$ cat config.mk
export PLATFORM = ihp-sg13g2
export DESIGN_NAME = atm_button_conditioner
export DESIGN_NICKNAME = d
export VERILOG_FILES = /design/src/rtl/atm_pkg.sv /design/src/rtl/atm_debounce.sv /design/src/rtl/atm_button_conditioner.sv
export SDC_FILE = /design/constraint.sdc
export NUM_CORES = 1
export LEC_CHECK = 0
export ABC_AREA = 1
export BUFFER_PORTS_ARGS = -buffer_cell sg13g2_buf_2
export CAP_MARGIN = 20
export CORE_MARGIN = 35
export CORE_UTILIZATION = 50
export CTS_CLUSTER_SIZE = 6
export DETAILED_ROUTE_END_ITERATION = 8
export GPL_TIMING_DRIVEN = 0
export PLACE_DENSITY = 0.81
export SYNTH_ARGS = -nofsm -noshare
export SYNTH_HDL_FRONTEND = slang
export SYNTH_SLANG_ARGS = --single-unit
$ cat constraint.sdc
create_clock -name clk -period 1.68 [get_ports clk]
set_input_delay 0.168 -clock clk [delete_from_list [all_inputs] [get_ports clk]]
set_output_delay 0.168 -clock clk [all_outputs]
set_load 0.005 [all_outputs]
$ cat src/rtl/atm_pkg.sv
// atm_pkg: shared constants and debounce state encoding for the ATM button front-end.
package atm_pkg;
    localparam int DEBOUNCE_CYCLES_DEFAULT = 1_000_000;
    localparam int BTN3_I = 2;
    localparam int BTN2_I = 1;
    localparam int BTN1_I = 0;
    typedef enum logic [1:0] {
        STABLE_LO = 2'd0,
        WAIT_HI   = 2'd1,
        STABLE_HI = 2'd2,
        WAIT_LO   = 2'd3
    } db_state_e;
endpackage

$ cat src/rtl/atm_debounce.sv
// atm_debounce: two-flop synchroniser plus level debounce FSM for one push-button.
module atm_debounce
    import atm_pkg::*;
#(
    parameter int DEBOUNCE_CYCLES = DEBOUNCE_CYCLES_DEFAULT,
    parameter int CNT_W = $clog2(DEBOUNCE_CYCLES + 1)
) (
    input  logic clk,
    input  logic rst,
    input  logic raw_i,
    output logic level_o
);
    // Entering a WAIT state already counts one sample, so the flip happens on the Nth agreeing sample.
    localparam logic [CNT_W-1:0] LAST = CNT_W'(DEBOUNCE_CYCLES - 2);
    logic [1:0] sync_q;
    logic [CNT_W-1:0] cnt_q, cnt_d;
    db_state_e state_q, state_d;
    logic sync;
    assign sync = sync_q[1];
    always_ff @(posedge clk) begin
        if (rst) begin
            sync_q  <= '0;
            cnt_q   <= '0;
            state_q <= STABLE_HI;
        end else begin
            sync_q  <= {sync_q[0], raw_i};
            cnt_q   <= cnt_d;
            state_q <= state_d;
        end
    end
    always_comb begin
        state_d = state_q;
        cnt_d   = '0;
        case (state_q)
            STABLE_LO: state_d = sync ? WAIT_HI : STABLE_LO;
            WAIT_HI: begin
                if (!sync) state_d = STABLE_LO;
                else if (cnt_q == LAST) state_d = STABLE_HI;
                else cnt_d = cnt_q + 1'b1;
            end
            STABLE_HI: state_d = sync ? STABLE_HI : WAIT_LO;
            WAIT_LO: begin
                if (sync) state_d = STABLE_HI;
                else if (cnt_q == LAST) state_d = STABLE_LO;
                else cnt_d = cnt_q + 1'b1;
            end
            default: state_d = STABLE_HI;
        endcase
    end
    assign level_o = (state_q == STABLE_HI) || (state_q == WAIT_LO);
endmodule

$ cat src/rtl/atm_button_conditioner.sv
// atm_button_conditioner: debounces three buttons into one-shot command pulses
// with a synchronised switch snapshot taken on the same edge.
module atm_button_conditioner
    import atm_pkg::*;
#(
    parameter int DEBOUNCE_CYCLES = DEBOUNCE_CYCLES_DEFAULT,
    parameter int CNT_W = $clog2(DEBOUNCE_CYCLES + 1)
) (
    input  logic       clk,
    input  logic       rst,
    input  logic       btn3_raw,
    input  logic       btn2_raw,
    input  logic       btn1_raw,
    input  logic [3:0] sw_raw,
    input  logic       inhibit,
    output logic       btn3_pulse,
    output logic       btn2_pulse,
    output logic       btn1_pulse,
    output logic [3:0] sw_snap,
    output logic       busy
);
    logic [2:0] raw, lvl, lvl_prev_q, rise, qual, win, pulse_q;
    logic [3:0] sw_s1_q, sw_s2_q, sw_snap_q;
    assign raw = {btn3_raw, btn2_raw, btn1_raw};
    for (genvar b = 0; b < 3; b++) begin : g_db
        atm_debounce #(
            .DEBOUNCE_CYCLES(DEBOUNCE_CYCLES),
            .CNT_W(CNT_W)
        ) u_db (
            .clk(clk),
            .rst(rst),
            .raw_i(raw[b]),
            .level_o(lvl[b])
        );
    end
    // A rise only counts if no other button was already down; losers of a tie are dropped.
    always_comb begin
        rise = lvl & ~lvl_prev_q;
        qual = '0;
        for (int i = 0; i < 3; i++)
            qual[i] = rise[i] && !inhibit && !(|(lvl_prev_q & ~(3'b001 << i)));
        win = qual[BTN3_I] ? 3'b001 << BTN3_I :
              qual[BTN2_I] ? 3'b001 << BTN2_I :
              qual[BTN1_I] ? 3'b001 << BTN1_I : 3'b000;
    end
    always_ff @(posedge clk) begin
        if (rst) begin
            sw_s1_q    <= '0;
            sw_s2_q    <= '0;
            lvl_prev_q <= '1;
            pulse_q    <= '0;
            sw_snap_q  <= '0;
        end else begin
            sw_s1_q    <= sw_raw;
            sw_s2_q    <= sw_s1_q;
            lvl_prev_q <= lvl;
            pulse_q    <= win;
            if (|win) sw_snap_q <= sw_s2_q;
        end
    end
    assign btn3_pulse = pulse_q[BTN3_I];
    assign btn2_pulse = pulse_q[BTN2_I];
    assign btn1_pulse = pulse_q[BTN1_I];
    assign sw_snap    = sw_snap_q;
    assign busy       = |lvl;
endmodule

==> After elaboration in Yosys (flattened, before gate mapping) <==
Cells that the tools add are included.
{ "word_totals": {"register_bits": 90, "word_cells": 97} }
{ "op_classes": {"add_sub_neg": 3, "eq_ne": 18, "n_mux": 36, "bitwise": 2, "reduce_logical": 24} }
{ "op_table": {"columns": ["operator", "n"], "rows": [
  ["20-bit 2-to-1 mux", 9],
  ["20-bit case mux with 2 select lines", 3],
  ["20-bit by 1-bit adder with 20-bit output (second input constant)", 3],
  ["20-bit == test (second input constant)", 3],
  ["2-bit 2-to-1 mux", 13],
  ["2-bit case mux with 4 select lines", 3],
  ["2-bit == test (second input constant)", 6],
  ["3-bit by 1-bit != test with 1-bit output (second input constant)", 3],
  ["3-bit != test (second input constant)", 3],
  ["1-bit 2-to-1 mux", 7],
  ["2-bit by 1-bit == test with 1-bit output (second input constant)", 3],
  ["1-bit logical AND", 6],
  ["2-bit zero test", 3],
  ["2-bit AND reduction", 3],
  ["2-bit OR reduction", 3],
  ["3-bit OR reduction", 2],
  ["1-bit zero test", 4],
  ["3-bit AND", 1],
  ["1-bit logical OR", 3],
  ["3-bit 2-to-1 mux", 1],
  ["3-bit inverter", 1]
]} }

==> Longest topological paths before layout <==
Gate-level depths: netlist of run 1.
{ "depth": {"ltp_word": 9, "depth_mapped": 15} }

==> Modules after synthesis <==
Synthesis of run 1 repeated with hierarchy kept, for this count alone.
{ "hier_totals": {"hier_cells": 460, "area_unflattened_um2": 7459.0} }
{ "modules_own_cells": {"columns": ["module", "instances", "cells_per_inst", "area_per_inst_um2", "seq_area_each_um2"], "rows": [
  ["atm_debounce", 3, 130, 2053.9, 1175.7],
  ["atm_button_conditioner", 1, 70, 1297.3, 881.8]
]} }

==> Worst setup path before layout of run 1 <==
OpenSTA, ideal clock, no wires.
{ "synth_path": {"path_kind": "register to register", "startpoint": "register g_db[2].u_db.cnt_q[0]", "endpoint": "register g_db[2].u_db.cnt_q[19]", "setup_time_ns": 0.120, "arrival_ns": 1.331, "slack_ns": 0.229, "path_stages_with_launch": 15, "n_path_buf": 0, "synth_period_minus_slack_ns": 1.451, "cell_sequence": "dfrbpq_1 -> nand2_2 -> nor2_2 -> inv_2 -> nor2_2 -> nand3_1 -> nor2b_2 -> nand2_2 -> nor2b_2 -> nand3_1 -> nor3_2 -> nand4_1 -> nand2b_1 -> nand2_1 -> nor2_1"} }
{ "synth_between": {"elab_chain_cells": 4} }
{ "synth_rtl": {"columns": ["element", "line", "rtl"], "rows": [
  ["from (decl)", "atm_debounce.sv:16", "logic [CNT_W-1:0] cnt_q, cnt_d;"],
  ["from (signal assigned)", "atm_debounce.sv:27", "cnt_q <= cnt_d;"],
  ["20-bit by 1-bit adder with 20-bit output / 20-bit == test (equally long branches)", null, null],
  ["20-bit 2-to-1 mux *", "atm_debounce.sv:38, atm_debounce.sv:44", null],
  ["20-bit 2-to-1 mux (on tied branches)", "atm_debounce.sv:43, atm_debounce.sv:37", null],
  ["20-bit case mux with 2 select lines *", "atm_debounce.sv:34", "case (state_q)"]
]} }
Every way passes the cells marked *; elsewhere a longest branch is shown, timed or not.
A chain may end at the register's enable or synchronous reset.

==> Final worst setup path of run 1 <==
{ "layout_path": {"startpoint": "register g_db[2].u_db.cnt_q[0]", "endpoint": "register g_db[2].u_db.cnt_q[16]"} }
The elaborated chain is that of the path after synthesis.

==> impl_table.tex, run 1 <==
\begin{tabular}{lr}
\hline
Metric & Value \\
\hline
\multicolumn{2}{l}{\textbf{Run status}} \\
\quad Status & complete, but fails checks \\
\quad Violations in the final reports & fanout limit \\
\multicolumn{2}{l}{\textbf{Placement}} \\
\quad HPWL after detailed placement & $\sim$8000 um \\
\quad Cell count after placement & 543 \\
\quad RD Place Congestion & 0.493 \\
\quad Buffers added on ports & 17 \\
\quad Post-Place Worst Slack & -0.0639 ns \\
\multicolumn{2}{l}{\textbf{Finish}} \\
\quad Commonest non-fill, non-tap cell in the layout & sg13g2\_tiehi \\
\quad Commonest non-fill, non-tap cells in the layout & sg13g2\_tiehi, sg13g2\_dfrbpq\_1, sg13g2\_nor2\_1 \\
\quad Total inserted antenna cells & 0 \\
\quad FILL cells & 679 \\
\quad Area of the multi-input gates & 2470 um\^{}2 \\
\quad FF/Latch Area & around 4400 um\^{}2 \\
\quad Cell Count, Final, Fillers Out & between 600 and 700 \\
\quad Nets@finish & 626 \\
\quad Fraction of layout cells with a size suffix above 1 & 13.1\% \\
\quad Area growth from synthesis to final layout & 24.8\% \\
\quad Final core occ & 64.1\% \\
\multicolumn{2}{l}{\textbf{GRT}} \\
\quad Aggregate global routing overflow & 0 \\
\quad All-layer global routing usage & 4.05\% \\
\quad Global-route wire length before repair & 17500 um \\
\quad Pin count of the biggest net entering global routing & 17 \\
\quad Number of antenna violations at the first check in global routing & 0 \\
\quad Vias in the first global route & between 2000 and 3000 \\
\multicolumn{2}{l}{\textbf{Routing}} \\
\quad Final routed DRC violation total & 0 \\
\quad Vias & 3208 \\
\quad WL per Instance & 18.3 um \\
\quad Number of nets with antenna violations after routing & 0 \\
\quad Pre-antenna DRT Iters & 4 \\
\quad Total wirelength of the detailed-routed design & $\sim$11000 um \\
\quad First-iteration detailed-routing DRC count & $\sim$140 \\
\quad Detail-routed via count per cell & 5.17 \\
\multicolumn{2}{l}{\textbf{Synth}} \\
\quad Post-synthesis instance total & 431 \\
\quad Number of library cell types mapped by synthesis & 24 \\
\quad Post-synthesis area per instance & 16.8 um\^{}2 \\
\quad Post-synthesis sequential element count & 90 \\
\quad Synth area leaders & sg13g2\_dfrbpq\_1, sg13g2\_nor2\_1, sg13g2\_nor3\_1 \\
\quad Share of the synthesized area in the top cell type & between 60\% and 70\% \\
\quad Mapped Area & 7220 um\^{}2 \\
\quad Post-synth top area cell & sg13g2\_dfrbpq\_1 \\
\quad Sequential cell area fraction in the yosys report & about three fifths \\
\quad Number of warnings reported in the yosys synthesis log & 1 \\
\multicolumn{2}{l}{\textbf{Floorplanning}} \\
\quad Count of boundary I/O pins & 18 \\
\quad Tapcell Cnt & 0 \\
\quad Initial core utilization & 51.3\% \\
\quad Floorplan die height & 190 um \\
\quad X dimension of the die & 190 um \\
\quad Die outline area & 36200 um\^{}2 \\
\quad Area of the core & roughly 14000 um\^{}2 \\
\quad Number of standard-cell rows in the floorplan & 31 \\
\multicolumn{2}{l}{\textbf{Timing}} \\
\quad Final period util & 99.2\% \\
\quad Least-Margin Pin Slew & 0.325 ns \\
\quad Final number of setup-violating endpoints & 0 \\
\quad Post-Route Hold Slack & 0.0556 ns \\
\quad Minimum clock period & 1.67 ns \\
\quad Pins over their fanout limit & 1 \\
\quad Highest achievable clock rate & 600 MHz \\
\quad Final setup skew & just over 0.006 ns \\
\quad Unrepaired setup endpoints after global routing & yes \\
\quad Number of slew-limit violations in the final report & 0 \\
\quad Final Hold Fails & 0 \\
\quad Final WS setup & 0.0136 ns \\
\quad Slew margin rel. & between 80\% and 90\% \\
\multicolumn{2}{l}{\textbf{CTS}} \\
\quad Clock tree from TritonCTS & done \\
\quad Clock H-tree levels & 4 \\
\quad Cell at the root of the clock tree & sg13g2\_buf\_4 \\
\quad Number of buffers added by the clock tree synthesis step & 17 \\
\quad Longest Clk Path Bufs & 2 \\
\quad Clock slew at the register clock pins of the worst setup and hold paths & 0.04 ns \\
\quad Worst skew pair latency & 0.33 ns \\
\quad Clock tree sinks & 90 \\
\multicolumn{2}{l}{\textbf{Worst setup path}} \\
\quad Setup slack, reg-to-reg & around 0.014 ns \\
\quad Worst EP arrival & 1.88 ns \\
\quad Critical Path Source Type & flop \\
\quad Maximum net fanout on the critical path & 3 \\
\quad CP endpoint kind & flop \\
\quad Required time of the critical path & 1.89 ns \\
\quad Crit Path Class & flop to flop \\
\multicolumn{2}{l}{\textbf{Min path}} \\
\quad Class of the most critical hold timing path & input pin to flop \\
\multicolumn{2}{l}{\textbf{Pwr}} \\
\quad Leakage power & 362 nW \\
\quad Pwr Density & 485 nW/um\^{}2 \\
\quad Worst ir drop on vdd & 4040 uV \\
\multicolumn{2}{l}{\textbf{Flow run}} \\
\quad Max-cap violations & 0 \\
\hline
\end{tabular}
==> flip-flops by register name, indices dropped and copies added (netlist names) <==
register	flops
lvl_prev_q	3
sw_s2_q	4
sw_s1_q	4
sw_snap	4
g_db.u_db.state_q	6
g_db.u_db.sync_q	6
g_db.u_db.cnt_q	60
pulse_q	3
==> power by group <==
group	internal, mW	switching, mW	total (mW)
Combinational	0.0541	0.107	0.161
Clock	0.728	0.524	1.25
Sequential	2.94	0.0161	2.96
Total	3.72	0.647	4.37
==> routing by layer <==
metal	vias to the layer above	global-route usage (%)	wire length (um)
Metal5	-	0	0
Metal4	0	0	265
Metal3	66	5.89	4420
Metal2	1396	10.8	6670
Metal1	1746	-	-
==> final timing paths <==
check	depth (start not counted)	endpoint	from
min reg2reg	1	sw_s2_q[2]	sw_s1_q[2]
max	16	g_db[2].u_db.cnt_q[16]	g_db[2].u_db.cnt_q[0]
max reg2reg	16	g_db[2].u_db.cnt_q[16]	g_db[2].u_db.cnt_q[0]
min	3	pulse_q[1]	inhibit
==> cell type report <==
| type | instances | area share, % |
|---|---|---|
| Multi-Input combinational cell | 272 | 27.4 |
| Clock buffer | 17 | 4.35 |
| Sequential cell | 90 | 49.1 |
| Clock inverter | 6 | 0.362 |
| Inverter | 65 | 3.97 |
| Tie cell | 90 | 7.25 |
| Timing Repair Buffer | 77 | 7.29 |
| Buffer | 3 | 0.242 |
==> metrics by stage <==
stage	instance area [um^2]	power, mW	TNS [ns]
floorplan	7870	3.09	0
global placement	8020	3.12	0
detailed placement	8060	3.13	-0.147
CTS	8630	4.38	-0.00682
global route	9010	4.50	-0.833
finish	9010	4.37	0
==> cell families after synthesis <==
logic type                after synthesis  share of synthesized area (%)
xor gates and xnor gates                6                           1.21
DFF                                    90                           61.1
AOI/OAI and AO/OA                      18                           2.31
and+or+nand+nor                       248                           30.1
buffers and inverters                  68                           5.23
other                                   1                          0.101
==> cell usage after synthesis <==
cell type / instances
sg13g2_dfrbpq_1: 90
sg13g2_nor2_1: 74
sg13g2_inv_1: 64
sg13g2_nor3_1: 55
sg13g2_nand2_1: 32
sg13g2_nor2b_1: 26
sg13g2_nand3_1: 15
sg13g2_nor4_1: 10
sg13g2_a21oi_1: 8
sg13g2_nand2_2: 8
sg13g2_nand4_1: 8
sg13g2_o21ai_1: 8
sg13g2_nor3_2: 6
sg13g2_nor2_2: 5
sg13g2_xor2_1: 4
sg13g2_buf_1: 3
sg13g2_nand2b_1: 3
sg13g2_nor2b_2: 3
sg13g2_a22oi_1: 2
sg13g2_and2_1: 2
sg13g2_xnor2_1: 2
sg13g2_inv_2: 1
sg13g2_nand3b_1: 1
sg13g2_tiehi: 1
==> worst max-delay path, stage by stage (launching register included) <==
cell and delay (ns):
sg13g2_dfrbpq_2 0.20, sg13g2_nand2_2 0.07, sg13g2_nor2_2 0.08, sg13g2_inv_2 0.04, sg13g2_nor2_2 0.08, sg13g2_nand3_1 0.14
sg13g2_nor2b_2 0.10, sg13g2_nand2_2 0.07, sg13g2_nor2b_2 0.07, sg13g2_nand3_1 0.11, sg13g2_nor3_2 0.13, sg13g2_buf_2 0.11
sg13g2_nand2_2 0.08, sg13g2_buf_2 0.10, sg13g2_inv_2 0.04, sg13g2_nor2_2 0.04, sg13g2_nor3_2 0.08
==> repair_timing <==
action	in CTS	in global routing
resized for setup	0	23
setup buffers	4	43
pin swaps	3	25
hold endpoints to repair	7	0
hold buffers	7	0
endpoints found under the setup margin	6	14
gates cloned	0	0
(Power assumes the default switching activity.)
==> run 2, diff against run 1 <==
--- a/config.mk
+++ b/config.mk
@@ -9,11 +9,12 @@
 export BUFFER_PORTS_ARGS = -buffer_cell sg13g2_buf_2
 export CAP_MARGIN = 20
 export CORE_MARGIN = 35
-export CORE_UTILIZATION = 50
+export CORE_UTILIZATION = 45
 export CTS_CLUSTER_SIZE = 6
 export DETAILED_ROUTE_END_ITERATION = 8
 export GPL_TIMING_DRIVEN = 0
-export PLACE_DENSITY = 0.81
+export PLACE_DENSITY = 0.75
+export SLEW_MARGIN = 20
 export SYNTH_ARGS = -nofsm -noshare
 export SYNTH_HDL_FRONTEND = slang
 export SYNTH_SLANG_ARGS = --single-unit
==> run 2 against run 1 <==
Against the previous run: the run ends with fanout limit, setup timing unresolved; clock skew up 0.0045 ns; register-to-register slack got worse by 0.03 ns; critical path depth rose by 3; power hardly changed; sequential power hardly changed; die area grew 7.0%; cell count rose by 0.16%; largest cell class unchanged.
==> impl_table.tex, run 2 (same netlist as run 1, synthesis figures left out) <==
\begin{tabular}{lr}
\hline
Metric & Value \\
\hline
\multicolumn{2}{l}{\textbf{GRT}} \\
\quad Vias in the first global route & 3053 (was 2998) \\
\quad Number of antenna violations at the first check in global routing & 0 (unchanged) \\
\quad Pin count of the biggest net entering global routing & 17 (unchanged) \\
\quad Aggregate global routing overflow & 0 (unchanged) \\
\quad All-layer global routing usage & 3.92\% (was 4.05\%) \\
\quad Global-route wire length before repair & 18000 um (was 17500 um) \\
\multicolumn{2}{l}{\textbf{Worst setup path}} \\
\quad Crit Path Class & flop to flop (unchanged) \\
\quad Worst path most repeated cell & sg13g2\_buf\_1 \\
\quad Critical Path Slowest Stage Cell & sg13g2\_dfrbpq\_2 (unchanged) \\
\quad Worst EP arrival & 1.91 ns (was 1.88 ns) \\
\quad Delay of the slowest critical-path stage & 0.19 ns (was 0.20 ns) \\
\quad Crit path cell chain & nand2\_2 -> nor2\_2 -> inv\_2 -> nor2\_2 -> nand3\_1 -> nor2b\_2 -> nand2\_2 -> nor2b\_2 -> buf\_1 -> buf\_1 -> buf\_1 -> buf\_1 -> buf\_1 -> buf\_1 -> buf\_1 -> nand2\_1 -> inv\_2 -> nor2\_1 -> nor3\_1 (was nand2\_2 -> nor2\_2 -> inv\_2 -> nor2\_2 -> nand3\_1 -> nor2b\_2 -> nand2\_2 -> nor2b\_2 -> nand3\_1 -> nor3\_2 -> buf\_2 -> nand2\_2 -> buf\_2 -> inv\_2 -> nor2\_2 -> nor3\_2) \\
\quad Critical Path Source Type & flop (unchanged) \\
\quad Buffer and inverter count on the worst path & 9 (was 4) \\
\quad Cell class contributing the biggest share of worst-path delay & simple AND/OR/NAND/NOR gates (unchanged) \\
\quad Required time of the critical path & 1.89 ns (about the same) \\
\quad Maximum net fanout on the critical path & 4 (was 3) \\
\quad CP endpoint kind & flop (unchanged) \\
\multicolumn{2}{l}{\textbf{Floorplanning}} \\
\quad Count of boundary I/O pins & 18 (unchanged) \\
\quad Tapcell Cnt & 0 (unchanged) \\
\quad Area of the core & 15300 um\^{}2 (was 14100 um\^{}2) \\
\quad Die outline area & 38700 um\^{}2 (was 36200 um\^{}2) \\
\quad Number of standard-cell rows in the floorplan & 32 (was 31) \\
\quad Initial core utilization & 47.3\% (was 51.3\%) \\
\quad X dimension of the die & 197 um (was 190 um) \\
\quad Floorplan die height & 197 um (was 190 um) \\
\multicolumn{2}{l}{\textbf{Min path}} \\
\quad Class of the most critical hold timing path & input pin to flop (unchanged) \\
\multicolumn{2}{l}{\textbf{Routing}} \\
\quad First-iteration detailed-routing DRC count & 157 (was 136) \\
\quad Final routed DRC violation total & 0 (unchanged) \\
\quad Vias & 3090 (was 3208) \\
\quad Pre-antenna DRT Iters & 4 (unchanged) \\
\quad Total wirelength of the detailed-routed design & 11100 um (was 11400 um) \\
\quad WL per Instance & 17.9 um (was 18.3 um) \\
\quad Detail-routed via count per cell & 4.98 (was 5.17) \\
\quad Number of nets with antenna violations after routing & 0 (unchanged) \\
\multicolumn{2}{l}{\textbf{Timing}} \\
\quad Post-Route Hold Slack & 0.0513 ns (was 0.0556 ns) \\
\quad Final number of setup-violating endpoints & 1 (was 0) \\
\quad Slew margin rel. & 86.9\% (was 87.0\%) \\
\quad Minimum clock period & 1.70 ns (was 1.67 ns) \\
\quad Final setup skew & 0.0105 ns (was 0.00604 ns) \\
\quad Least-Margin Pin Slew & 0.329 ns (was 0.325 ns) \\
\quad Final period util & 101\% (was 99.2\%) \\
\quad Unrepaired setup endpoints after global routing & yes (unchanged) \\
\quad Pins over their fanout limit & 1 (unchanged) \\
\quad Number of slew-limit violations in the final report & 0 (unchanged) \\
\quad Final WS setup & -0.0175 ns (was 0.0136 ns) \\
\quad Final Hold Fails & 0 (unchanged) \\
\quad Highest achievable clock rate & 589 MHz (was 600 MHz) \\
\multicolumn{2}{l}{\textbf{CTS}} \\
\quad Number of buffers added by the clock tree synthesis step & 17 (unchanged) \\
\quad Worst skew pair latency & 0.34 ns (was 0.33 ns) \\
\quad Longest Clk Path Bufs & 2 (unchanged) \\
\quad Cell at the root of the clock tree & sg13g2\_buf\_4 (unchanged) \\
\quad Clock tree from TritonCTS & done (unchanged) \\
\quad Clock slew at the register clock pins of the worst setup and hold paths & 0.03 ns (was 0.04 ns) \\
\quad Clock tree sinks & 90 (unchanged) \\
\quad Clock H-tree levels & 4 (unchanged) \\
\multicolumn{2}{l}{\textbf{Pwr}} \\
\quad Overall power of the completed layout & 4.37 mW (about the same) \\
\quad Worst ir drop on vdd & 4180 uV (was 4040 uV) \\
\quad Pwr Density & 485 nW/um\^{}2 (about the same) \\
\quad Leakage power & 432 nW (was 362 nW) \\
\multicolumn{2}{l}{\textbf{Run status}} \\
\quad Status & complete, but fails checks (unchanged) \\
\quad Violations in the final reports & fanout limit, setup timing (was fanout limit) \\
\multicolumn{2}{l}{\textbf{Placement}} \\
\quad RD Place Congestion & 0.498 (was 0.493) \\
\quad HPWL after detailed placement & 7920 um (was 7960 um) \\
\quad Dpl cell area & 8060 um\^{}2 (unchanged) \\
\quad Buffers added on ports & 17 (unchanged) \\
\multicolumn{2}{l}{\textbf{Finish}} \\
\quad Nets@finish & 627 (was 626) \\
\quad Top Registers & g\_db.u\_db.cnt\_q (60), g\_db.u\_db.state\_q (6), g\_db.u\_db.sync\_q (6) (unchanged) \\
\quad FILL cells & 803 (was 679) \\
\quad Largest reg by FF count & g\_db.u\_db.cnt\_q (unchanged) \\
\quad Commonest non-fill, non-tap cells in the layout & sg13g2\_tiehi, sg13g2\_dfrbpq\_1, sg13g2\_nor2\_1 (unchanged) \\
\quad Commonest non-fill, non-tap cell in the layout & sg13g2\_tiehi (unchanged) \\
\quad Total inserted antenna cells & 0 (unchanged) \\
\quad Fraction of layout cells with a size suffix above 1 & 12.9\% (was 13.1\%) \\
\quad Max FFs per register & 60 (unchanged) \\
\quad Area growth from synthesis to final layout & 24.9\% (was 24.8\%) \\
\quad Finished layout cell area & 9010 um\^{}2 (about the same) \\
\multicolumn{2}{l}{\textbf{Flow run}} \\
\quad Max-cap violations & 0 (unchanged) \\
\hline
\end{tabular}
## run 2: per-stage QoR
step                instances  utilization [%]  setup TNS [ns]  setup WS, ns
floorplan                 520                -               0         0.229
global placement          537             52.5               0       0.00546
detailed placement        543             52.8          -0.158       -0.0815
CTS                       600             57.6               0        0.0104
global route              621             59.0          -0.867        -0.190
finish                    621             59.0         -0.0175       -0.0175
## run 2: power by group
part | switching, mW | internal (mW)
Combinational | 0.105 | 0.0534
Clock | 0.528 | 0.729
Sequential | 0.0167 | 2.94
Total | 0.650 | 3.72
## run 2: routing by layer
layer	share of wire [%]	routed length, um	track usage (%)
Metal2	57	6310	10.0
Metal3	40	4460	6.03
Metal4	2.9	322	0
Metal5	0	0	0
## run 2: worst min-delay path: stages
cell            delay [ns]
sg13g2_buf_2          0.07
sg13g2_nor3_1         0.05
sg13g2_nor2b_1        0.07
## run 2: path summary, 6_finish.rpt
| path | slack, ns | start | cells past startpoint | to |
|---|---|---|---|---|
| min | 0.05 | inhibit | 3 | pulse_q[1] |
| max | -0.02 | g_db[2].u_db.cnt_q[2] | 19 | g_db[2].u_db.cnt_q[12] |
| max reg2reg | -0.02 | g_db[2].u_db.cnt_q[2] | 19 | g_db[2].u_db.cnt_q[12] |
| min reg2reg | 0.26 | g_db[1].u_db.sync_q[0] | 1 | g_db[1].u_db.sync_q[1] |
## run 2: layout make-up
cell class,count,area [um^2],area share [%]
sequential,90,4430,49.1
multi-input combinational,272,2470,27.4
timing repair buffer,78,660,7.33
tie,90,653,7.25
clock buffer,17,392,4.35
inverter,65,359,3.99
clock inverter,6,32.7,0.362
buffer,3,21.8,0.242
## run 2: repair_timing
item                                    in CTS  in global routing
setup buffers                               27                 32
hold buffers                                 7                  0
endpoints found under the setup margin       5                 16
hold endpoints to repair                     7                  0
pin swaps                                    6                 25
resized for setup                            0                 23
